`config.mk`:
```
export PLATFORM = ihp-sg13g2
export DESIGN_NAME = output_ram_writer
export DESIGN_NICKNAME = d
export VERILOG_FILES = /design/src/rtl/output_ram_writer_pkg.sv /design/src/rtl/output_ram_writer.sv
export SDC_FILE = /design/constraint.sdc
export NUM_CORES = 1
export LEC_CHECK = 0
export ABC_AREA = 1
export BUFFER_PORTS_ARGS = -buffer_cell sg13g2_buf_2
export CORE_MARGIN = 20
export CORE_UTILIZATION = 54
export CTS_CLUSTER_SIZE = 8
export DETAILED_ROUTE_END_ITERATION = 12
export PLACE_DENSITY = 0.86
export SYNTH_ARGS = -nofsm -noshare
export SYNTH_HDL_FRONTEND = slang
export SYNTH_SLANG_ARGS = --single-unit
```
`constraint.sdc`:
```
create_clock -name clk -period 2.2 [get_ports clk]
set_input_delay 0.44 -clock clk [delete_from_list [all_inputs] [get_ports clk]]
set_output_delay 0.44 -clock clk [all_outputs]
set_load 0.1 [all_outputs]
```
`src/rtl/output_ram_writer_pkg.sv`:
```
// Shared definitions for the output RAM write controller: state encoding and
// the index-counter width helper, also used by the top-level controller.
package output_ram_writer_pkg;

    typedef enum logic [1:0] {
        IDLE  = 2'd0,
        CLEAR = 2'd1,
        RUN   = 2'd2,
        DONE  = 2'd3
    } wr_state_t;

    // The counter must be able to hold r itself once the last word is accepted.
    function automatic int cnt_width(input int depth);
        return $clog2(depth + 1);
    endfunction

endpackage

```
`src/rtl/output_ram_writer.sv`:
```
// Clears every output_ram entry, then writes r handshaked result words to
// consecutive indices and flags completion for the top-level controller.
module output_ram_writer
    import output_ram_writer_pkg::*;
#(
    parameter int r = 8,
    parameter int n = 32
) (
    input  logic                 clk,
    input  logic                 rst,
    input  logic                 start,
    input  logic                 in_valid,
    input  logic [n-1:0]         in_data,
    output logic                 in_ready,
    output logic                 ram_clr,
    output logic                 ram_wr,
    output logic [$clog2(r)-1:0] ram_i,
    output logic [n-1:0]         ram_pi,
    output logic                 busy,
    output logic                 done
);

    localparam int CW = cnt_width(r);
    localparam int IW = $clog2(r);
    localparam logic [CW-1:0] LAST  = CW'(r - 1);
    localparam logic [CW-1:0] DEPTH = CW'(r);

    wr_state_t     state, state_next;
    logic [CW-1:0] count, count_next;
    logic          accept;

    logic          clr_d, wr_d, busy_d, done_d;
    logic [IW-1:0] i_d;
    logic [n-1:0]  pi_d;

    // in_ready depends only on state and count so upstream never sees a loop.
    assign in_ready = (state == RUN) && (count < DEPTH);
    assign accept   = in_valid && in_ready;

    always_ff @(posedge clk) begin
        if (rst) begin
            state <= IDLE;
            count <= '0;
        end else begin
            state <= state_next;
            count <= count_next;
        end
    end

    always_comb begin
        state_next = state;
        count_next = count;
        case (state)
            IDLE, DONE: begin
                if (start) begin
                    state_next = CLEAR;
                    count_next = '0;
                end
            end
            CLEAR: begin
                if (count == LAST) begin
                    state_next = RUN;
                    count_next = '0;
                end else begin
                    count_next = count + CW'(1);
                end
            end
            RUN: begin
                if (accept) begin
                    count_next = count + CW'(1);
                    if (count == LAST) state_next = DONE;
                end
            end
            default: state_next = IDLE;
        endcase
    end

    // Outputs are computed from the upcoming state so the registered copies
    // line up with the state they describe, e.g. last write and done together.
    always_comb begin
        clr_d  = (state_next == CLEAR);
        wr_d   = accept;
        busy_d = (state_next == CLEAR) || (state_next == RUN);
        done_d = (state_next == DONE);
        i_d    = ram_i;
        pi_d   = ram_pi;
        if (state_next == CLEAR) i_d = count_next[IW-1:0];
        if (accept) begin
            i_d  = count[IW-1:0];
            pi_d = in_data;
        end
    end

    always_ff @(posedge clk) begin
        if (rst) begin
            ram_clr <= 1'b0;
            ram_wr  <= 1'b0;
            ram_i   <= '0;
            ram_pi  <= '0;
            busy    <= 1'b0;
            done    <= 1'b0;
        end else begin
            ram_clr <= clr_d;
            ram_wr  <= wr_d;
            ram_i   <= i_d;
            ram_pi  <= pi_d;
            busy    <= busy_d;
            done    <= done_d;
        end
    end

endmodule
```
==> results of run 1 <==
worst max path at each step:
stage               cells past startpoint                 endpoint
finish                                  9  ram_pi[27]$_SDFFE_PP0P_
global placement                        8  ram_pi[30]$_SDFFE_PP0P_
CTS                                     9  ram_pi[27]$_SDFFE_PP0P_
detailed placement                      8  ram_pi[27]$_SDFFE_PP0P_
global route                            9  ram_pi[27]$_SDFFE_PP0P_
floorplan                               2                 in_ready
logic make-up (layout without fill, tap and decap cells):
kind of cell,count (synthesis),in the layout,share of synthesized area [%]
AO/OA/AOI/OAI,76,76,19.0
buffers and inverters,56,148,10.2
flip-flops,45,45,59.5
other,1,45,0.196
AND/OR/NAND/NOR,52,52,11.1
state kept, by name (all words and copies together), names as in the netlist:
signal and flops:
busy 1, count 4, done 1, ram_clr 1, ram_i 3, ram_pi 32
ram_wr 1, state 2
critical path, delay by kind of cell (launching register included):
| family | cells | cell delay [ns] |
|---|---|---|
| flops | 1 | 0.25 |
| compound gates | 2 | 0.17 |
| buf+inv | 5 | 0.62 |
| simple gates | 2 | 0.27 |
metal layers:
layer   vias up  GRT usage (%)
Metal2      746           18.8
Metal4        0              0
Metal5        -              0
Metal3       10           9.51
Metal1      988              -
power groups by stage:
stage          clock [mW]  combinational (mW)  sequential (mW)
3_5_place_dp            0              0.0770             1.13
5_1_grt             0.368              0.0872             1.11
3_3_place_gp            0              0.0753             1.13
2_1_floorplan           0              0.0348             1.14
4_1_cts             0.338              0.0773             1.11
6_report            0.327              0.0791             1.11
placed cells by master, fill, tap and decap left out:
cell type | synthesis | routed
a21o_1 | 2 | 2
a21oi_1 | 35 | 35
a21oi_2 | 1 | 1
and2_1 | 1 | 1
buf_1 | 7 | 16
buf_2 | 2 | 75
buf_4 | 2 | 10
dfrbpq_1 | 45 | 45
inv_1 | 39 | 42
inv_2 | 3 | 3
inv_4 | 2 | 2
nand2_1 | 28 | 28
nand2_2 | 2 | 2
nand3_1 | 4 | 4
nor2_1 | 9 | 9
nor2_2 | 2 | 2
nor2b_1 | 4 | 4
nor3_1 | 2 | 2
o21ai_1 | 38 | 38
tiehi | 1 | 45
area by class of cell:
cell class	count	area, sq um
flip-flops and latches	45	2200
fillers	319	1690
multi-input cells	128	1110
repair buffers	92	811
tie cells	45	327
inverters	44	256
clock buffers	9	131
clock inverters	3	16.3
==> run_results.csv, run 1 <==
group,metric,value,unit
timing,holdWs,0.288,ns
clock_network,clk_pin_slew_worst_paths,0.05,ns
timing,rsz0062_at_grt,"no",
hold_path,whs_path_depth,2,
finish,drive_gt1_share,26.0,%
routing,drtIter0Drc,63,
routing,wl_metal3,2.89,mm
critical_path,rr_startpoint,"state[1]$_SDFF_PP0_",
timing,tns,0,ns
global_route,overflow,0,
finish,area_delta_synth_final,31.2,%
routing,drtPass1Iterations,4,
global_route,grt_max_degree,9,
critical_path,r2r_end,"ram_pi[27]$_SDFFE_PP0P_",
routing,num_vias,1744,
timing,final.period_utilization,64.9,%
floorplanning,die_w,123,microns
routing,antenna_left,0,
power_and_ir_drop,switching_power,0.226,mW
finish,post-route-cell-area,4860,sq um
synth,synth.area.top_cells,"dfrbpq_1 60%, o21ai_1 9.3%, a21oi_1 8.6%",
timing,drv_fanout,0,
synth,ys_ff_latch,45,
synth,ys_dominant_reg_cell,"dfrbpq_1",
critical_path,required,2.30,ns
critical_path,cp-startpoint,"state[1]$_SDFF_PP0_",
clock_network,cts_setup_buffers,0,
routing,routed_wl,7.27,mm
power_and_ir_drop,intPower,1.29,mW
global_route,grt_usage,6.77,%
critical_path,cpPeakStageDelay,0.25,ns
synth,synth.top_cell.area_share,59.5,%
floorplanning,nWellTaps,0,
timing,setup_ws,0.773,ns
synth,syn_area,3700,sq um
critical_path,crit_path_cell_trace,"inv_4 > nor2_2 > nand3_1 > buf_4 > buf_1 > buf_1 > buf_1 > o21ai_1 > a21oi_1",
finish,finish.utilization,74.1,%
critical_path,path_max_fanout,8,
hold_path,hold_path.class,"reg2reg",
power_and_ir_drop,clockPowerShare,21.5,%
hold_path,min_from,"ram_pi[29]$_SDFFE_PP0P_",
routing,wl_per_cell,19.9,microns
floorplanning,die_height,123,microns
power_and_ir_drop,ir_drop,2230,uV
clock_network,cts_hold_buf,0,
placed_design,pre_cts_ws,0.648,ns
timing,finalMaxSlewViolations,0,
placed_design,globalplace.congestion,0.535,
timing,setup_viol,0,
clock_network,root_buffer,"buf_4",
placed_design,io_buffers,75,
clock_network,clockBufferDepth,2,
timing,max_clock_freq,701,MHz
synth,yosys_warnings,1,
flow_run,max-cap-violations,0,
synth,synth_cell_types,21,
critical_path,start_kind,"flop",
floorplanning,io_pins,76,
timing,post-route-min-period,1.43,ns
finish,fin_cells,366,
clock_network,htreeDepth,3,
floorplanning,placeableCoreArea,6550,sq um
routing,drc_errors,0,
clock_network,tritoncts,"built",
routing,viasPerCell,4.77,
critical_path,worstSetupEndpointType,"flop",
placed_design,place_area,4710,sq um
power_and_ir_drop,p_per_area,312,nW/um^2
hold_path,min_to,"ram_pi[29]$_SDFFE_PP0P_",
floorplanning,start_util,56.5,%
clock_network,clk_latency,0.23,ns
power_and_ir_drop,p_comb_share,5.2,%
synth,yosysMostFrequentCell,"dfrbpq_1",
global_route,grt_antenna_before_repair,0,
routing,highest_layer,"Metal4",
synth,synth_commonest_cells,"45 x dfrbpq_1, 39 x inv_1, 38 x o21ai_1",
critical_path,critPathSlowestCell,"dfrbpq_1",
floorplanning,num_rows,21,
clock_network,clock-sinks,45,
floorplanning,dieArea,15100,sq um
placed_design,dp_hpwl,6.14,mm
critical_path,arrival,1.52,ns
finish,antennaDiodeCount,0,
placed_design,placed_cells,354,
power_and_ir_drop,total_leakage_power,130,nW
critical_path,rrSetupSlack,0.77,ns
status,status,"finished clean",
clock_network,numCtsBuffers,9,
power_and_ir_drop,seqPwrFrac,73.3,%
synth,synth_seq_area_share,59.5,%
synth,synth.largest_area_cell,"dfrbpq_1",
timing,fin_skew,0.00399,ns
timing,worst_pin_slew,0.225,ns
critical_path,ff2ff_path_depth,9,
clock_network,ctsResizeCount,0,
routing,metal4_length,102,microns
synth,avgSynthCellArea,16.1,sq um
global_route,grt_pass1_vias,1782,
critical_path,critPathKind,"reg2reg",
timing,relSlewSlack,91.0,%
synth,syn_inst,230,
timing,hold_viol,0,
critical_path,crit_top_cell,"buf_1",
power_and_ir_drop,sw_frac_of_total,14.9,%
finish,layout.nets,401,
power_and_ir_drop,p_total,1.52,mW
global_route,grt_first_pass_wirelength,11.2,mm
routing,drt-metal2-wl,4.28,mm
Note: power is estimated with default switching activity, not from simulation.
==> run 2, diff against run 1 <==
--- a/config.mk
+++ b/config.mk
@@ -8,10 +8,10 @@
 export ABC_AREA = 1
 export BUFFER_PORTS_ARGS = -buffer_cell sg13g2_buf_2
 export CORE_MARGIN = 20
-export CORE_UTILIZATION = 54
+export CORE_UTILIZATION = 51
 export CTS_CLUSTER_SIZE = 8
 export DETAILED_ROUTE_END_ITERATION = 12
-export PLACE_DENSITY = 0.86
+export PLACE_DENSITY = 0.82
 export SYNTH_ARGS = -nofsm -noshare
 export SYNTH_HDL_FRONTEND = slang
 export SYNTH_SLANG_ARGS = --single-unit
==> constraint.sdc (replaced) <==
create_clock -name clk -period 1.4 [get_ports clk]
set_input_delay 0.28 -clock clk [delete_from_list [all_inputs] [get_ports clk]]
set_output_delay 0.28 -clock clk [all_outputs]
set_load 0.1 [all_outputs]
==> run 2 against run 1 <==
Combinational power up 59%; via count hardly changed; clock power up 57%; critical path type unchanged; highest routed layer unchanged; non-clock buffer count grew 2.
==> run_results.csv, run 2 (same netlist as run 1, synthesis figures left out) <==
group,metric,value,unit
placed_design,placed_cells,355,
power_and_ir_drop,p_comb_share,5.3,%
global_route,grt_usage,6.61,%
critical_path,start_kind,"flop",
power_and_ir_drop,p_per_area,489,nW/um^2
routing,viasPerCell,4.74,
global_route,grt_pass1_vias,1816,
floorplanning,placeableCoreArea,6740,sq um
global_route,overflow,0,
timing,tns,0,ns
finish,post-route-cell-area,4880,sq um
power_and_ir_drop,clockPowerShare,21.5,%
routing,num_vias,1745,
clock_network,ctsResizeCount,0,
finish,largest_reg_flops,32,
power_and_ir_drop,intPower,2.03,mW
floorplanning,dieArea,15700,sq um
routing,routed_wl,7.48,mm
power_and_ir_drop,sw_frac_of_total,14.9,%
timing,hold_viol,0,
timing,final.period_utilization,90.4,%
floorplanning,num_rows,21,
finish,fin_cells,368,
routing,drtPass1Iterations,4,
timing,drv_fanout,0,
timing,post-route-min-period,1.26,ns
power_and_ir_drop,total_leakage_power,134,nW
placed_design,globalplace.congestion,0.505,
timing,fin_skew,0.00316,ns
critical_path,required,1.50,ns
timing,max_clock_freq,791,MHz
critical_path,worstSetupEndpointType,"flop",
finish,drive_gt1_share,26.6,%
finish,antennaDiodeCount,0,
finish,area_delta_synth_final,31.9,%
floorplanning,nWellTaps,0,
timing,finalMaxSlewViolations,0,
routing,drc_errors,0,
routing,antenna_left,0,
floorplanning,die_w,125,microns
clock_network,root_buffer,"buf_4",
routing,wl_per_cell,20.3,microns
finish,finish.utilization,72.4,%
flow_run,max-cap-violations,0,
global_route,grt_antenna_before_repair,0,
critical_path,arrival,1.36,ns
finish,reg.largest.list,"ram_pi x32, count x4, ram_i x3",
clock_network,tritoncts,"built",
placed_design,place_area,4720,sq um
timing,relSlewSlack,90.9,%
status,status,"finished clean",
clock_network,clk_latency,0.22,ns
placed_design,pre_cts_ws,0.112,ns
hold_path,hold_path.class,"in2reg",
clock_network,clockBufferDepth,2,
power_and_ir_drop,switching_power,0.356,mW
finish,final_common_cell,"buf_2",
global_route,grt_first_pass_wirelength,11.3,mm
power_and_ir_drop,seqPwrFrac,73.3,%
finish,layout_common_cells,"77 x buf_2, 45 x dfrbpq_1, 45 x tiehi",
floorplanning,die_height,125,microns
critical_path,path_max_fanout,8,
routing,drtIter0Drc,85,
timing,setup_viol,0,
placed_design,io_buffers,75,
finish,layout.nets,403,
floorplanning,start_util,54.9,%
clock_network,clock-sinks,45,
timing,rsz0062_at_grt,"no",
clock_network,htreeDepth,3,
floorplanning,io_pins,76,
timing,worst_pin_slew,0.228,ns
global_route,grt_max_degree,9,
power_and_ir_drop,ir_drop,6010,uV
timing,setup_ws,0.135,ns
critical_path,critPathKind,"reg2reg",
placed_design,dp_hpwl,6.35,mm
finish,top_register,"ram_pi",
clock_network,clk_pin_slew_worst_paths,0.05,ns
clock_network,numCtsBuffers,9,
[run 2: cell types whose count changed in the layout (fill, tap and decap cells not counted)]
cell	change
nor3_2	+1
nor3_1	-1
buf_2	+2
[run 2: critical path: stages, from the launching register on]
cell,delay [ns]
dfrbpq_1,0.25
inv_4,0.05
nor2_2,0.07
nand3_1,0.10
buf_4,0.10
buf_2,0.10
buf_1,0.14
buf_1,0.16
o21ai_1,0.13
a21oi_1,0.05
[run 2: per-stage QoR]
step	hold WS [ns]	total power [mW]
6_report	0.259	2.39
5_1_grt	0.246	2.45
4_1_cts	0.249	2.40
3_5_place_dp	0.278	1.89
3_3_place_gp	0.274	1.89
2_1_floorplan	0.313	1.84
[run 2: per-layer routing]
metal / vias to the layer above / wire, microns / global-route usage [%]
Metal1: 1000 / - / -
Metal2: 739 / 4620 / 18.8
Metal3: 6 / 2840 / 8.91
Metal4: 0 / 24 / 0
Metal5: - / 0 / 0
[run 2: timing repair]
item,CTS,global route
hold buffers,0,0
setup endpoints to repair,0,5
setup buffers,0,1
[run 2: path summary, 6_finish.rpt]
check,start,depth (start not counted),slack [ns],end
worst max register to register,state[1]$_SDFF_PP0_,9,0.14,ram_pi[20]$_SDFFE_PP0P_
worst min-delay path,in_data[24],3,0.26,ram_pi[24]$_SDFFE_PP0P_
worst max-delay path,state[1]$_SDFF_PP0_,9,0.14,ram_pi[20]$_SDFFE_PP0P_
worst min register to register,ram_pi[13]$_SDFFE_PP0P_,2,0.29,ram_pi[13]$_SDFFE_PP0P_
[run 2: final cells by class]
type,count,area (sq um)
inverter,44,256
clock buffer,9,131
fill,363,1860
clock inverter,3,16.3
sequential,45,2200
tie,45,327
timing repair buffer,94,829
multi-input combinational,128,1120
[run 2: power by group through the flow]
stage / combinational [mW] / clock [mW] / sequential, mW
final: 0.126 / 0.512 / 1.75
after global routing: 0.139 / 0.565 / 1.75
after detailed placement: 0.123 / 0 / 1.77
after floorplan: 0.0547 / 0 / 1.79
after CTS: 0.123 / 0.527 / 1.75
after global placement: 0.119 / 0 / 1.77
==> run 3, diff against run 2 <==
--- a/config.mk
+++ b/config.mk
@@ -8,10 +8,11 @@
 export ABC_AREA = 1
 export BUFFER_PORTS_ARGS = -buffer_cell sg13g2_buf_2
 export CORE_MARGIN = 20
-export CORE_UTILIZATION = 51
+export CORE_UTILIZATION = 52
+export CTS_BUF_LIST = sg13g2_buf_4
 export CTS_CLUSTER_SIZE = 8
 export DETAILED_ROUTE_END_ITERATION = 12
-export PLACE_DENSITY = 0.82
+export PLACE_DENSITY = 0.83
 export SYNTH_ARGS = -nofsm -noshare
 export SYNTH_HDL_FRONTEND = slang
 export SYNTH_SLANG_ARGS = --single-unit
==> run 3 against run 2 <==
Core utilization increased by 1.0 points; flip-flop and latch count stayed put; register-to-register slack improved by 0.07 ns; combinational power barely moved; clock skew is essentially flat; largest power group unchanged; hold slack worse by 0.056 ns; sequential share of layout area decreased by 0.12 points; global-route usage about the same; highest routed layer unchanged; clock power is essentially flat; critical path depth unchanged; setup slack improved by 0.071 ns.
==> run_results.csv, run 3 (same netlist as run 1, synthesis figures left out) <==
group,metric,value,unit
floorplanning,io_pins,76,
routing,num_vias,1786,
floorplanning,placeableCoreArea,6670,sq um
timing,post-route-min-period,1.19,ns
finish,area_delta_synth_final,32.2,%
placed_design,io_buffers,75,
floorplanning,num_rows,21,
routing,routed_wl,7.36,mm
timing,hold_viol,0,
power_and_ir_drop,total_leakage_power,131,nW
clock_network,clock-sinks,45,
finish,reg.largest.list,"ram_pi x32, count x4, ram_i x3",
finish,layout_common_cells,"76 x buf_2, 45 x dfrbpq_1, 45 x tiehi",
clock_network,clockBufferDepth,2,
placed_design,pre_cts_ws,0.155,ns
global_route,grt_max_degree,9,
timing,final.period_utilization,85.3,%
critical_path,worstSetupEndpointType,"flop",
clock_network,numCtsBuffers,9,
global_route,overflow,0,
timing,worst_pin_slew,0.226,ns
floorplanning,die_height,124,microns
timing,drv_fanout,0,
timing,tns,0,ns
clock_network,cts_hold_buf,0,
finish,top_register,"ram_pi",
finish,finish.utilization,73.4,%
status,status,"finished clean",
clock_network,clk_latency,0.22,ns
hold_path,hold_path.class,"in2reg",
finish,largest_reg_flops,32,
finish,antennaDiodeCount,0,
global_route,grt_usage,6.63,%
clock_network,root_buffer,"buf_4",
clock_network,ctsResizeCount,0,
critical_path,critPathKind,"reg2reg",
flow_run,max-cap-violations,0,
critical_path,start_kind,"flop",
finish,nFillCells,337,
timing,setup_ws,0.206,ns
clock_network,htreeDepth,3,
floorplanning,die_w,124,microns
clock_network,clk_pin_slew_worst_paths,0.04,ns
floorplanning,dieArea,15500,sq um
routing,wl_per_cell,19.9,microns
timing,setup_viol,0,
routing,viasPerCell,4.84,
timing,fin_skew,0.00267,ns
timing,holdWs,0.202,ns
global_route,grt_pass1_vias,1773,
placed_design,globalplace.congestion,0.502,
global_route,grt_antenna_before_repair,0,
clock_network,cts_setup_buffers,0,
power_and_ir_drop,p_total,2.38,mW
routing,drtPass1Iterations,4,
routing,antenna_left,0,
finish,layout.nets,404,
critical_path,path_max_fanout,8,
power_and_ir_drop,ir_drop,4300,uV
critical_path,arrival,1.30,ns
global_route,grt_first_pass_wirelength,11.3,mm
floorplanning,start_util,55.5,%
power_and_ir_drop,p_per_area,487,nW/um^2
routing,drc_errors,0,
finish,final_common_cell,"buf_2",
placed_design,dp_hpwl,6.02,mm
routing,drtIter0Drc,76,
timing,rsz0062_at_grt,"no",
timing,relSlewSlack,91.0,%
finish,drive_gt1_share,26.6,%
floorplanning,nWellTaps,0,
clock_network,tritoncts,"built",
critical_path,required,1.50,ns
timing,finalMaxSlewViolations,0,
timing,max_clock_freq,838,MHz
[run 3: worst max-delay path, cell delays in order (launching register included)]
cell and delay, ns:
dfrbpq_1 0.25, inv_4 0.05, nor2_2 0.07, nand3_1 0.10
buf_4 0.10, buf_4 0.09, buf_2 0.11, buf_1 0.14
o21ai_1 0.12, a21oi_1 0.05
[run 3: where the power goes]
part	internal [mW]	switching, mW
clock network	0.242	0.267
registers	1.74	0.00431
logic	0.0439	0.0812
[run 3: cell type report]
class | count | area [sq um] | area share (%)
Inverter | 44 | 256 | 5.22
Sequential cell | 45 | 2200 | 45.0
Clock buffer | 9 | 131 | 2.67
Multi-Input combinational cell | 128 | 1120 | 22.9
Tie cell | 45 | 327 | 6.67
Timing Repair Buffer | 95 | 842 | 17.2
Clock inverter | 3 | 16.3 | 0.333
[run 3: layer usage]
metal   global-route usage (%)  routed length, microns  vias up
Metal5                       0                       0        -
Metal4                       0                     132        0
Metal3                    8.75                    2850       25
Metal2                    19.1                    4380      765
Metal1                       -                       -      996
[run 3: through the flow]
stage,instances,cell area [sq um]
4_1_cts,368,4880
2_1_floorplan,274,4030
3_3_place_gp,356,4740
5_1_grt,369,4900
6_report,369,4900
3_5_place_dp,356,4740
[run 3: path summary, 6_finish.rpt]
kind                           startpoint  slack (ns)  depth (start not counted)                 endpoint
setup / recovery      state[1]$_SDFF_PP0_        0.21                          9  ram_pi[20]$_SDFFE_PP0P_
hold / removal                        rst        0.20                          2      state[0]$_SDFF_PP0_
setup reg to reg      state[1]$_SDFF_PP0_        0.21                          9  ram_pi[20]$_SDFFE_PP0P_
hold reg to reg   ram_pi[30]$_SDFFE_PP0P_        0.29                          2  ram_pi[30]$_SDFFE_PP0P_
